**src/rtl/pe_pkg.sv**
```systemverilog
// -----------------------------------------------------------------------------
// pe_pkg
// Shared definitions for the systolic_pe processing element:
//   - pe_state_e   : two-state accumulation FSM encoding (IDLE, ACC)
//   - K_MAX_DEFAULT / KLEN_W : default dot-product length limit and the
//                    matching width of the k_len port ($clog2(K_MAX)+1)
//   - EXT_MAX_W    : widest product/accumulator the extension helper handles
//   - ext_product  : sign- or zero-extends a raw product to EXT_MAX_W bits
// -----------------------------------------------------------------------------
package pe_pkg;

    typedef enum logic [0:0] {
        IDLE = 1'b0,
        ACC  = 1'b1
    } pe_state_e;

    localparam int unsigned K_MAX_DEFAULT = 32'd256;
    localparam int unsigned KLEN_W        = $clog2(K_MAX_DEFAULT) + 32'd1;
    localparam int unsigned EXT_MAX_W     = 32'd128;

    // The caller places the prod_w-bit product in the LSBs with zeros above.
    // When is_signed is set the product MSB is replicated into every upper bit.
    function automatic logic [EXT_MAX_W-1:0] ext_product(
        input logic [EXT_MAX_W-1:0] prod,
        input int unsigned          prod_w,
        input logic                 is_signed
    );
        logic [EXT_MAX_W-1:0] msb_mask;
        logic [EXT_MAX_W-1:0] upper_mask;
        logic                 fill;
        msb_mask   = {{(EXT_MAX_W-1){1'b0}}, 1'b1} << (prod_w - 32'd1);
        upper_mask = {EXT_MAX_W{1'b1}} << prod_w;
        fill       = is_signed && ((prod & msb_mask) != {EXT_MAX_W{1'b0}});
        if (fill) begin
            ext_product = prod | upper_mask;
        end else begin
            ext_product = prod;
        end
    endfunction

endpackage

```
**src/rtl/pe_mac_unit.sv**
```systemverilog
// -----------------------------------------------------------------------------
// pe_mac_unit
// Combinational multiply / extend / accumulate stage of the systolic PE.
//   a, b      : operands (DATA_W)
//   acc_in    : running accumulator (zero on the first beat of a dot product)
//   acc_next  : acc_in + extended product (wrapping, or clamped with PE_SAT_EN)
//   sat_hit   : this addition was clamped (always 0 unless PE_SAT_EN)
// Optional build macro: PE_SAT_EN selects saturating accumulation.
// -----------------------------------------------------------------------------
module pe_mac_unit
    import pe_pkg::*;
#(
    parameter int DATA_W = 8,
    parameter int ACC_W  = 32,
    parameter int SIGNED = 1
) (
    input  logic [DATA_W-1:0] a,
    input  logic [DATA_W-1:0] b,
    input  logic [ACC_W-1:0]  acc_in,
    output logic [ACC_W-1:0]  acc_next,
    output logic              sat_hit
);

    localparam int  PROD_W    = 2 * DATA_W;
    localparam logic IS_SIGNED = (SIGNED != 32'sd0);

    logic [PROD_W-1:0] a_x_s;
    logic [PROD_W-1:0] b_x_s;
    logic [PROD_W-1:0] prod_s;
    logic [ACC_W-1:0]  ext_s;

    // Widen operands to the product width, then multiply. The low PROD_W bits
    // of the product are identical for signed and unsigned interpretations
    // once the operands are extended the right way.
    always_comb begin
        if (IS_SIGNED) begin
            a_x_s = {{DATA_W{a[DATA_W-1]}}, a};
            b_x_s = {{DATA_W{b[DATA_W-1]}}, b};
        end else begin
            a_x_s = {{DATA_W{1'b0}}, a};
            b_x_s = {{DATA_W{1'b0}}, b};
        end
        prod_s = a_x_s * b_x_s;
        ext_s  = ACC_W'(ext_product(EXT_MAX_W'(prod_s), PROD_W, IS_SIGNED));
    end

`ifdef PE_SAT_EN
    logic [ACC_W:0] sum_w_s;

    // Add with one guard bit and clamp to the representable range on overflow.
    always_comb begin
        sum_w_s  = {(ACC_W+1){1'b0}};
        acc_next = {ACC_W{1'b0}};
        sat_hit  = 1'b0;
        if (IS_SIGNED) begin
            sum_w_s = {acc_in[ACC_W-1], acc_in} + {ext_s[ACC_W-1], ext_s};
            if (sum_w_s[ACC_W] != sum_w_s[ACC_W-1]) begin
                sat_hit = 1'b1;
                if (sum_w_s[ACC_W]) begin
                    acc_next = {1'b1, {(ACC_W-1){1'b0}}};
                end else begin
                    acc_next = {1'b0, {(ACC_W-1){1'b1}}};
                end
            end else begin
                acc_next = sum_w_s[ACC_W-1:0];
            end
        end else begin
            sum_w_s = {1'b0, acc_in} + {1'b0, ext_s};
            if (sum_w_s[ACC_W]) begin
                sat_hit  = 1'b1;
                acc_next = {ACC_W{1'b1}};
            end else begin
                acc_next = sum_w_s[ACC_W-1:0];
            end
        end
    end
`else
    // Plain modulo-2^ACC_W accumulation.
    always_comb begin
        acc_next = acc_in + ext_s;
        sat_hit  = 1'b0;
    end
`endif

endmodule

```
**src/rtl/systolic_pe.sv**
```systemverilog
// -----------------------------------------------------------------------------
// systolic_pe
// Output-stationary multiply-accumulate element for a systolic array.
// Each accepted operand beat is multiplied and accumulated over a dot product
// of k_len beats (0 treated as 1). Operands are forwarded east/south one cycle
// later. Completed dot products sit in a one-entry result register drained by
// a valid/ready handshake; a final beat stalls while that register is full.
// Ports:
//   clk, rst            : clock, synchronous active-high reset
//   k_len               : dot-product length, sampled on the first beat
//   in_valid / in_ready : operand beat handshake
//   a_in, b_in          : row / column operands
//   a_out, b_out        : registered operand forward
//   fwd_valid           : registered accepted-beat strobe
//   res_valid/res_ready : result handshake, res_data the dot product
//   sat_flag            : sticky saturation indicator
// Optional build macro: PE_SAT_EN (saturating accumulation, live sat_flag).
// -----------------------------------------------------------------------------
module systolic_pe
    import pe_pkg::*;
#(
    parameter int DATA_W = 8,
    parameter int ACC_W  = 32,
    parameter int K_MAX  = K_MAX_DEFAULT,
    parameter int SIGNED = 1
) (
    input  logic                   clk,
    input  logic                   rst,
    input  logic [$clog2(K_MAX):0] k_len,
    input  logic                   in_valid,
    output logic                   in_ready,
    input  logic [DATA_W-1:0]      a_in,
    input  logic [DATA_W-1:0]      b_in,
    output logic [DATA_W-1:0]      a_out,
    output logic [DATA_W-1:0]      b_out,
    output logic                   fwd_valid,
    output logic                   res_valid,
    input  logic                   res_ready,
    output logic [ACC_W-1:0]       res_data,
    output logic                   sat_flag
);

    localparam int             KW    = $clog2(K_MAX) + 1;
    localparam logic [KW-1:0]  ONE_K = {{(KW-1){1'b0}}, 1'b1};

    pe_state_e         state_r;
    logic [ACC_W-1:0]  acc_r;
    logic [KW-1:0]     cnt_r;
    logic [KW-1:0]     len_r;
    logic [DATA_W-1:0] a_out_r;
    logic [DATA_W-1:0] b_out_r;
    logic              fwd_valid_r;
    logic              res_valid_r;
    logic [ACC_W-1:0]  res_data_r;
    logic              sat_flag_r;

    logic [KW-1:0]     klen_eff_s;
    logic [KW-1:0]     cnt_inc_s;
    logic              final_s;
    logic              in_ready_s;
    logic              accept_s;
    logic [ACC_W-1:0]  acc_base_s;
    logic [ACC_W-1:0]  acc_next_s;
    logic              sat_hit_s;

    // Decide whether the next beat would close the dot product and whether it
    // may be accepted. Only a final beat needs the result register to be free.
    always_comb begin
        if (k_len == {KW{1'b0}}) begin
            klen_eff_s = ONE_K;
        end else begin
            klen_eff_s = k_len;
        end
        cnt_inc_s = cnt_r + ONE_K;
        case (state_r)
            IDLE:    final_s = (klen_eff_s == ONE_K);
            ACC:     final_s = (cnt_inc_s == len_r);
            default: final_s = 1'b0;
        endcase
        in_ready_s = !(final_s && res_valid_r && !res_ready);
        accept_s   = in_valid && in_ready_s;
        if (state_r == ACC) begin
            acc_base_s = acc_r;
        end else begin
            acc_base_s = {ACC_W{1'b0}};
        end
    end

    pe_mac_unit #(
        .DATA_W (DATA_W),
        .ACC_W  (ACC_W),
        .SIGNED (SIGNED)
    ) u_mac (
        .a        (a_in),
        .b        (b_in),
        .acc_in   (acc_base_s),
        .acc_next (acc_next_s),
        .sat_hit  (sat_hit_s)
    );

    // Accumulation FSM: IDLE waits for the first beat, ACC counts the rest.
    always_ff @(posedge clk) begin
        if (rst) begin
            state_r <= IDLE;
            acc_r   <= {ACC_W{1'b0}};
            cnt_r   <= {KW{1'b0}};
            len_r   <= {KW{1'b0}};
        end else if (accept_s) begin
            if (final_s) begin
                state_r <= IDLE;
                acc_r   <= {ACC_W{1'b0}};
                cnt_r   <= {KW{1'b0}};
                if (state_r == IDLE) begin
                    len_r <= klen_eff_s;
                end
            end else begin
                case (state_r)
                    IDLE: begin
                        len_r   <= klen_eff_s;
                        cnt_r   <= ONE_K;
                        acc_r   <= acc_next_s;
                        state_r <= ACC;
                    end
                    ACC: begin
                        cnt_r <= cnt_inc_s;
                        acc_r <= acc_next_s;
                    end
                    default: begin
                        state_r <= IDLE;
                        acc_r   <= {ACC_W{1'b0}};
                        cnt_r   <= {KW{1'b0}};
                    end
                endcase
            end
        end
    end

    // One-entry result register; a final beat landing during a drain reloads it.
    always_ff @(posedge clk) begin
        if (rst) begin
            res_valid_r <= 1'b0;
            res_data_r  <= {ACC_W{1'b0}};
        end else if (accept_s && final_s) begin
            res_valid_r <= 1'b1;
            res_data_r  <= acc_next_s;
        end else if (res_ready) begin
            res_valid_r <= 1'b0;
        end
    end

    // Operand forward to the east/south neighbours on accepted beats only.
    always_ff @(posedge clk) begin
        if (rst) begin
            a_out_r     <= {DATA_W{1'b0}};
            b_out_r     <= {DATA_W{1'b0}};
            fwd_valid_r <= 1'b0;
        end else begin
            fwd_valid_r <= accept_s;
            if (accept_s) begin
                a_out_r <= a_in;
                b_out_r <= b_in;
            end
        end
    end

    // Sticky clamp indicator; sat_hit_s is constant 0 in the wrapping build.
    always_ff @(posedge clk) begin
        if (rst) begin
            sat_flag_r <= 1'b0;
        end else if (accept_s && sat_hit_s) begin
            sat_flag_r <= 1'b1;
        end
    end

    assign in_ready  = in_ready_s;
    assign a_out     = a_out_r;
    assign b_out     = b_out_r;
    assign fwd_valid = fwd_valid_r;
    assign res_valid = res_valid_r;
    assign res_data  = res_data_r;
    assign sat_flag  = sat_flag_r;

endmodule

```
**config.mk**
```make
export PLATFORM = asap7
export DESIGN_NAME = systolic_pe
export DESIGN_NICKNAME = d
export VERILOG_FILES = /design/src/rtl/pe_pkg.sv /design/src/rtl/pe_mac_unit.sv /design/src/rtl/systolic_pe.sv
export SDC_FILE = /design/constraint.sdc
export NUM_CORES = 1
export LEC_CHECK = 0
export ABC_AREA = 1
export ABC_CLOCK_PERIOD_IN_PS = 1330
export BUFFER_PORTS_ARGS = -buffer_cell BUFx2_ASAP7_75t_R
export CAP_MARGIN = 0
export CORE_UTILIZATION = 45
export CORNER = BC
export CTS_BUF_LIST = BUFx4_ASAP7_75t_R BUFx8_ASAP7_75t_R BUFx16f_ASAP7_75t_R
export CTS_CLUSTER_DIAMETER = 30
export DETAILED_ROUTE_END_ITERATION = 16
export GPL_TIMING_DRIVEN = 0
export PLACE_DENSITY = 0.67
export SLEW_MARGIN = 30
export SYNTH_ARGS = -nofsm -noshare
export SYNTH_HDL_FRONTEND = slang
export SYNTH_SLANG_ARGS = --single-unit
```
**constraint.sdc**
```tcl
# times in ps, capacitances in fF
create_clock -name clk -period 1330 [get_ports clk]
set_input_delay 66.5 -clock clk [delete_from_list [all_inputs] [get_ports clk]]
set_output_delay 66.5 -clock clk [all_outputs]
set_load 3 [all_outputs]
```
==> results_dict.tcl, run 1 <==
set metrics [dict create \
    ir_worst_vdd_uv 2550 \
    power_density_nw_per_um2 6360 \
    start_util_pct 46.0 \
    tns_ps 0 \
    pin_count 81 \
    status "complete, no violations" \
    multi_input_area_um2 95.4 \
    cts_sinks 101 \
    crit_slowest_cell "FAx1" \
    firstDrtPassIters 4 \
    clk_pin_slew_ps 24 \
    power.total_uw 957 \
    cts_buffers 9 \
    required_ps 1370 \
    tightest_slew_ps 107 \
    numPortBuffers 67 \
    area_growth_pct 7.69 \
    yosys_warnings 1 \
    ys_ff_latch 101 \
    cts_buffer_depth 2 \
    avgSynthCellArea_um2 0.114 \
    die_x_um 19.6 \
    final_common_cell "INVx1" \
    critPathLaunchType "primary input" \
    critPathArrivalTime_ps 695 \
    cp_max_fo 10 \
    finalHoldViolations 0 \
    grt_pass1_vias 9089 \
    viasPerCell 6.75 \
    ys_seq_area_share_pct 21.1 \
    fin_worst_skew_ps 4.37 \
    fp-row-count 64 \
    cts_resized 0 \
    slowest_delay_ps 64 \
    synth.distinct_cells 39 \
    layout-drive-gt1-share_pct 32.7 \
    fin_nets 1383 \
    relSlewSlack_pct 66.7 \
    synth_area_um2 140 \
    syn_inst 1227 \
    clk_latency_ps 51 \
    max_freq_ghz 1.53 \
    synth-async-reset-ratio_pct 0 \
    area.sequential_um2 29.5 \
    vias 9709 \
    postRouteWirelength_um 2680 \
    dp_hpwl_um 2280 \
    fin_crit_ps 655 \
    drv_slew 0 \
    post_drt_wl_per_cell_um 1.86 \
    cts_setup_buffers 0 \
    die_area_um2 385 \
    reg2reg_depth 30 \
    dp.cells 1422 \
    die_y_um 19.6 \
    fin_worst_hold_slack_ps 28.7 \
    grt_max_degree 16 \
    syn-num-nets 1305 \
    nFillCells 1686 \
    hold_class "in -> reg" \
    postCtsHoldBufs 0 \
    final_cell_mix "225 x INVx1, 126 x NOR2x1, 113 x BUFx2" \
    h-tree-depth 3 \
    end_kind "flip-flop" \
    power_leakage_uw 0.100 \
    globalplace.congestion 0.588 \
    finalCritPeriodShare_pct 49.3 \
    ant_nets 0 \
    setup_viol 0 \
    worstSetupPathType "in -> reg" \
    cts_tree "done" \
    core_um2 303 \
    antenna_cells 0 \
    fin_util_pct 49.6 \
    worstHoldPathCells 2 \
    fin_cells 1438 \
    cap_violations 0 \
    cts-root-buf "BUFx4" \
    synth-main-ff-cell "DFFHQNx1" \
    track_usage_pct 8.76 \
    drc 0 \
    overflow 0 \
    rsz0062_at_grt "false" \
    drt_iter0_markers 247 \
    grt_pass1_wl_um 4410 \
]
==> metrics by stage <==
stage	area [um2]	worst slack [ps]
final	150	675
after global routing	150	645
after CTS	150	673
after detailed placement	148	617
after global placement	148	620
after floorplan	140	684
==> cell type report <==
type / instances / share of cell area (%)
sequential: 101 / 19.6
inverter: 233 / 6.88
tie: 1 / 0.0291
timing repair buffer: 67 / 3.25
clock buffer: 15 / 1.36
buffer: 55 / 2.93
tap: 128 / 2.48
clock inverter: 1 / 0.0485
multi-input combinational: 837 / 63.4
==> path summary, 6_finish.rpt <==
path | startpoint | end | slack (ps)
setup / recovery | b_in[7] | res_data[25] | 675
hold / removal | k_len[5] | len_r[5] | 29
setup reg to reg | state_r | res_data[31] | 743
hold reg to reg | a_out[7] | a_out[7] | 44
==> worst max-delay path, delay by kind of cell <==
family / cells / cell delay (ps)
AND/OR/NAND/NOR: 12 / 197
adder cells (fa/ha/maj): 4 / 168
buffers and inverters: 6 / 101
AO/OA/AOI/OAI: 4 / 77
XOR/XNOR: 2 / 73
==> sequential cells by signal, indices dropped and copies added, names as in the netlist <==
name and flops:
a_out 8, acc_r 32, b_out 8, cnt_r 9
fwd_valid 1, len_r 9, res_data 32, res_valid 1
state_r 1
==> cell families after synthesis <==
| group | Yosys count | share of synthesized area, % |
|---|---|---|
| AND/OR/NAND/NOR | 360 | 24.6 |
| adder cells (fa/ha/maj) | 53 | 7.54 |
| buffers and inverters | 288 | 10.6 |
| flip-flops | 101 | 21.1 |
| other | 1 | 0.0313 |
| AO/OA/AOI/OAI | 337 | 26.1 |
| XOR/XNOR | 87 | 10.0 |
==> power breakdown <==
| part | internal [uW] | total (uW) | leakage (uW) | switching, uW |
|---|---|---|---|---|
| logic | 308 | 726 | 0.0819 | 417 |
| clock network | 38.7 | 77.9 | 0.00177 | 39.2 |
| registers | 142 | 153 | 0.0164 | 10.8 |
| total | 489 | 957 | 0.100 | 467 |
==> routing by layer <==
layer | global-route usage [%] | routed length, um | vias up
M7 | 0 | 1 | -
M3 | 18.6 | 1370 | 390
M1 | - | - | 3902
M5 | 1.26 | 49 | 2
M4 | 2.32 | 181 | 53
M2 | 20.0 | 1080 | 5360
M6 | 0 | 0 | 2
==> synth_stat cells (46+ instances only) <==
library cell / count / area, um2
NAND2x1: 92 / 8.05
AO21x1: 64 / 5.60
OA21x2: 91 / 9.29
BUFx2: 46 / 3.35
AND2x2: 73 / 6.39
OAI21x1: 69 / 8.05
INVx1: 225 / 9.84
DFFHQNx1: 101 / 29.5
AOI21x1: 70 / 8.16
FAx1: 49 / 10.0
XOR2x2: 75 / 12.0
NOR2x1: 126 / 11.0
No activity file was read; power rests on OpenSTA's default activity.
==> run 2, diff against run 1 <==
--- a/config.mk
+++ b/config.mk
@@ -6,7 +6,7 @@
 export NUM_CORES = 1
 export LEC_CHECK = 0
 export ABC_AREA = 1
-export ABC_CLOCK_PERIOD_IN_PS = 1330
+export ABC_CLOCK_PERIOD_IN_PS = 550
 export BUFFER_PORTS_ARGS = -buffer_cell BUFx2_ASAP7_75t_R
 export CAP_MARGIN = 0
 export CORE_UTILIZATION = 45
@@ -15,7 +15,7 @@
 export CTS_CLUSTER_DIAMETER = 30
 export DETAILED_ROUTE_END_ITERATION = 16
 export GPL_TIMING_DRIVEN = 0
-export PLACE_DENSITY = 0.67
+export PLACE_DENSITY = 0.69
 export SLEW_MARGIN = 30
 export SYNTH_ARGS = -nofsm -noshare
 export SYNTH_HDL_FRONTEND = slang
==> constraint.sdc (replaced) <==
# times in ps, capacitances in fF
create_clock -name clk -period 550 [get_ports clk]
set_input_delay 27.5 -clock clk [delete_from_list [all_inputs] [get_ports clk]]
set_output_delay 27.5 -clock clk [all_outputs]
set_load 3 [all_outputs]
==> results_dict.tcl, run 2 (same netlist as run 1, synthesis figures left out) <==
set metrics [dict create \
    clk_pin_slew_ps 21 \
    fin_cells 1544 \
    status "complete, no violations" \
    cap_violations 0 \
    nFillCells 1593 \
    fin_worst_skew_ps 4.31 \
    required_ps 593 \
    layout-drive-gt1-share_pct 40.6 \
    max_freq_ghz 1.87 \
    drt_iter0_markers 229 \
    h-tree-depth 3 \
    startpoint "b_in[4]" \
    worstSetupPathType "in -> reg" \
    grt_pass1_vias 9639 \
    cts_buffers 9 \
    rsz0062_at_grt "true" \
    finalCritPeriodShare_pct 97.2 \
    fin_crit_ps 534 \
    r2r-end "res_data[31]" \
    comb_power_share_pct 79.8 \
    worstHoldPathCells 3 \
    pin_count 81 \
    swShare_pct 47.8 \
    cts-root-buf "BUFx4" \
    dp.cells 1422 \
    globalplace.congestion 0.562 \
    power_leakage_uw 0.113 \
    firstDrtPassIters 4 \
    vias 10100 \
    power.total_uw 2600 \
    die_area_um2 385 \
    start_util_pct 46.0 \
    critPathArrivalTime_ps 577 \
    min_from "b_in[7]" \
    fp-row-count 64 \
    tightest_slew_ps 81.6 \
    ir_worst_vdd_uv 7230 \
    critPathLaunchType "primary input" \
    final_cell_mix "214 x INVx1, 127 x BUFx2, 116 x NOR2x1" \
    finalHoldViolations 0 \
    core_um2 303 \
    cts_tree "done" \
    fin_nets 1489 \
    ant_nets 0 \
    area_growth_pct 16.9 \
    antenna_cells 0 \
    relSlewSlack_pct 74.5 \
    cts_buffer_depth 2 \
    power_density_nw_per_um2 15900 \
    cp_max_fo 5 \
    crit_slowest_cell "FAx1" \
    overflow 0 \
    grt_max_degree 29 \
    die_x_um 19.6 \
    clk_latency_ps 51 \
    reg2reg_from "state_r" \
    hold_class "in -> reg" \
    final_common_cell "INVx1" \
    ff2ff_setup_slack_ps 34 \
    cts_sinks 101 \
    p_int_uw 1360 \
    die_y_um 19.6 \
    dp_hpwl_um 2290 \
    numPortBuffers 67 \
    end_kind "flip-flop" \
    p_sw_uw 1240 \
    viasPerCell 6.54 \
    setup_viol 0 \
    p_seq_share_pct 14.2 \
    drv_slew 0 \
    pwr-share-clk_pct 5.9 \
    postRouteWirelength_um 2830 \
    track_usage_pct 9.02 \
    reg2reg_depth 28 \
    drc 0 \
    grt_pass1_wl_um 4570 \
    slowest_delay_ps 43 \
    whs_endpoint "b_out[7]" \
    post_drt_wl_per_cell_um 1.83 \
]
run 2: timing repair:
item                       CTS  global route
hold buffers                23             7
pin swaps                   47            73
setup buffers               51            27
cloned                       2             0
resized for setup           30            34
setup endpoints to repair   35            31
hold endpoints to repair    23             7
run 2: worst max-delay path: cells and delay by family:
family                   cells  cell delay (ps)
XOR/XNOR                     4              106
AND/OR/NAND/NOR              7              110
buffers and inverters        7               94
AO/OA/AOI/OAI                6              107
adder cells (fa/ha/maj)      5              125
run 2: through the flow:
step	area, um2	worst slack [ps]	setup TNS [ps]	util (%)	hold WS, ps
after detailed placement	150	-122	-3760	49.3	43.4
final	163	15.6	0	53.8	3.26
after CTS	158	-0.236	-0.236	52.3	0.259
after global placement	150	-116	-3507	49.3	43.6
after floorplan	141	-47.0	-1058	-	31.9
after global routing	163	-7.07	-71.0	53.8	1.45
run 2: power by group through the flow:
| stage | Combinational (uW) | Clock [uW] | Sequential, uW |
|---|---|---|---|
| after floorplan | 1630 | 0 | 379 |
| after detailed placement | 1780 | 0 | 381 |
| after global placement | 1770 | 0 | 381 |
| after global routing | 2160 | 162 | 372 |
| final | 2070 | 154 | 370 |
| after CTS | 1980 | 155 | 370 |
run 2: area by class of cell:
class                           count  area, um2  share of cell area (%)
Sequential cell                   101       29.5                    18.0
Clock inverter                      4      0.277                   0.170
Tie cell                            1     0.0437                  0.0268
Clock buffer                       12       1.30                   0.795
Multi-Input combinational cell    837       97.5                    59.8
Buffer                             51       4.84                    2.97
Timing Repair Buffer              177       15.4                    9.44
Tap cell                          128       3.73                    2.29
Inverter                          233       10.6                    6.50
run 2: layer usage:
metal | up-vias | track usage, % | wire [um]
M7 | - | 0 | 0
M6 | 0 | 0 | 0
M5 | 0 | 1.26 | 54
M4 | 50 | 2.01 | 190
M3 | 395 | 19.8 | 1500
M2 | 5537 | 20.3 | 1090
M1 | 4116 | - | -
run 2: worst max path at each step:
stage	slack (ps)	depth (start not counted)	endpoint
2_1_floorplan	-47	27	res_data[25]
3_3_place_gp	-116	28	acc_r[31]
3_5_place_dp	-122	28	acc_r[31]
4_1_cts	-0.2	29	res_data[28]
5_1_grt	-7	29	res_data[26]
6_report	16	29	acc_r[20]
==> run 3, diff against run 2 <==
--- a/config.mk
+++ b/config.mk
@@ -7,15 +7,15 @@
 export LEC_CHECK = 0
 export ABC_AREA = 1
 export ABC_CLOCK_PERIOD_IN_PS = 550
-export BUFFER_PORTS_ARGS = -buffer_cell BUFx2_ASAP7_75t_R
 export CAP_MARGIN = 0
-export CORE_UTILIZATION = 45
+export CORE_UTILIZATION = 40
 export CORNER = BC
 export CTS_BUF_LIST = BUFx4_ASAP7_75t_R BUFx8_ASAP7_75t_R BUFx16f_ASAP7_75t_R
 export CTS_CLUSTER_DIAMETER = 30
 export DETAILED_ROUTE_END_ITERATION = 16
+export DONT_BUFFER_PORTS = 1
 export GPL_TIMING_DRIVEN = 0
-export PLACE_DENSITY = 0.69
+export PLACE_DENSITY = 0.61
 export SLEW_MARGIN = 30
 export SYNTH_ARGS = -nofsm -noshare
 export SYNTH_HDL_FRONTEND = slang
==> results_dict.tcl, run 3 (same netlist as run 1, synthesis figures left out) <==
set metrics [dict create \
    start_util_pct 40.8 \
    max_freq_ghz 1.84 \
    grt_pass1_wl_um 4600 \
    power_leakage_uw 0.107 \
    relSlewSlack_pct 65.8 \
    worstSetupPathType "in -> reg" \
    grt_max_degree 29 \
    crit_slowest_cell "FAx1" \
    hold_class "in -> reg" \
    die_area_um2 428 \
    numPortBuffers 0 \
    firstDrtPassIters 4 \
    layout-drive-gt1-share_pct 37.4 \
    ir_worst_vdd_uv 6010 \
    fin_crit_ps 544 \
    core_um2 342 \
    critPathArrivalTime_ps 585 \
    slowest_delay_ps 40 \
    dp_hpwl_um 2340 \
    rsz0062_at_grt "true" \
    nFillCells 1854 \
    final_common_cell "INVx1" \
    setup_viol 0 \
    end_kind "flip-flop" \
    track_usage_pct 8.25 \
    drv_slew 0 \
    required_ps 590 \
    p_sw_uw 1230 \
    cp_max_fo 10 \
    globalplace.congestion 0.554 \
    h-tree-depth 3 \
    fp-row-count 68 \
    vias 9872 \
    drc 0 \
    cts_buffers 9 \
    comb_power_share_pct 78.5 \
    cts_sinks 101 \
    drt_iter0_markers 184 \
    critPathLaunchType "primary input" \
    fin_worst_skew_ps 3.91 \
    pwr-share-clk_pct 7.1 \
    viasPerCell 6.66 \
    ant_nets 0 \
    wl_m3_um 1500 \
    antenna_cells 0 \
    worst_path_most_repeated_cell "FAx1" \
    fin_nets 1420 \
    wl_m2_um 1170 \
    fin_util_pct 45.9 \
    tns_ps 0 \
    die_y_um 20.7 \
    cap_violations 0 \
    tightest_slew_ps 110 \
    critical_path_buf_inv_count 6 \
    post_drt_wl_per_cell_um 1.95 \
    cts_tree "done" \
    wl_m4_um 179 \
    postRouteWirelength_um 2900 \
    clk_latency_ps 52 \
    final_cell_mix "214 x INVx1, 116 x NOR2x1, 101 x DFFHQNx1" \
    area_growth_pct 12.5 \
    overflow 0 \
    finalCritPeriodShare_pct 99.0 \
    pin_count 81 \
    clk_pin_slew_ps 25 \
    power_density_nw_per_um2 16300 \
    cts-root-buf "BUFx4" \
    highest_layer "M5" \
    path_delay_family "compound AO/OA/AOI/OAI gates" \
    grt_pass1_vias 9263 \
    cts_buffer_depth 2 \
    status "complete, no violations" \
    finalHoldViolations 0 \
    p_seq_share_pct 14.4 \
    swShare_pct 47.9 \
    p_int_uw 1330 \
    die_x_um 20.7 \
]
## run 3: cell count changes in the layout (fill, tap and decap cells not counted), moves of 2 or more
cell     before  now
AND2x2       64   69
AND2x4       11    6
BUFx12f       5    2
BUFx16f       0    2
BUFx2       127   80
BUFx3        70   57
BUFx6f       18   12
INVx3         5    3
## run 3: layer usage
metal / vias to the layer above / track usage, %
M1: 3977 / -
M2: 5492 / 18.8
M3: 358 / 17.7
M4: 45 / 2.08
M5: 0 / 1.12
M6: 0 / 0
M7: - / 0
## run 3: what timing repair did
action,CTS,global route
hold buffers,46,0
pin swaps,9,76
setup buffers,16,43
gates cloned,0,1
gates resized for setup,3,42
endpoints found under the hold margin,30,0
setup endpoints to repair,33,30
## run 3: power groups by stage
stage | sequential, uW | combinational (uW) | clock (uW)
floorplan | 379 | 1630 | 0
global placement | 381 | 1770 | 0
CTS | 370 | 1840 | 182
detailed placement | 381 | 1780 | 0
global route | 372 | 2100 | 189
finish | 370 | 2010 | 181
## run 3: stage by stage
stage | hold slack (ps) | cell area, um2 | cells | power (uW) | setup slack (ps)
6_report | 3.49 | 157 | 1483 | 2560 | 5.67
5_1_grt | 0.00704 | 157 | 1483 | 2660 | -15.5
4_1_cts | 1.03 | 152 | 1439 | 2390 | 1.93
3_5_place_dp | 33.3 | 145 | 1363 | 2160 | -94.3
3_3_place_gp | 33.2 | 145 | 1363 | 2150 | -92.8
2_1_floorplan | 31.9 | 141 | 1227 | 2010 | -47.0
## run 3: layout make-up
class                      count  area (um2)  share of cell area [%]
tap                          136        3.97                    2.52
inverter                     233        10.6                    6.73
clock inverter                 4       0.292                   0.186
sequential                   101        29.5                    18.7
tie                            1      0.0437                  0.0278
timing repair buffer         106        8.91                    5.67
buffer                        53        5.12                    3.26
multi-input combinational    837        97.1                    61.8
clock buffer                  12        1.66                    1.06
## run 3: path summary, 6_finish.rpt
| check | from | to | slack (ps) | depth (start not counted) |
|---|---|---|---|---|
| max | b_in[0] | res_data[31] | 6 | 29 |
| min | a_in[6] | a_out[6] | 3 | 3 |
| max reg2reg | state_r | res_data[31] | 29 | 28 |
| min reg2reg | cnt_r[8] | cnt_r[8] | 46 | 2 |
## run 3: worst min-delay path: cells and delay by family
| kind | cells | cell delay [ps] |
|---|---|---|
| buffers and inverters | 2 | 26 |
| AOI/OAI and AO/OA | 1 | 16 |
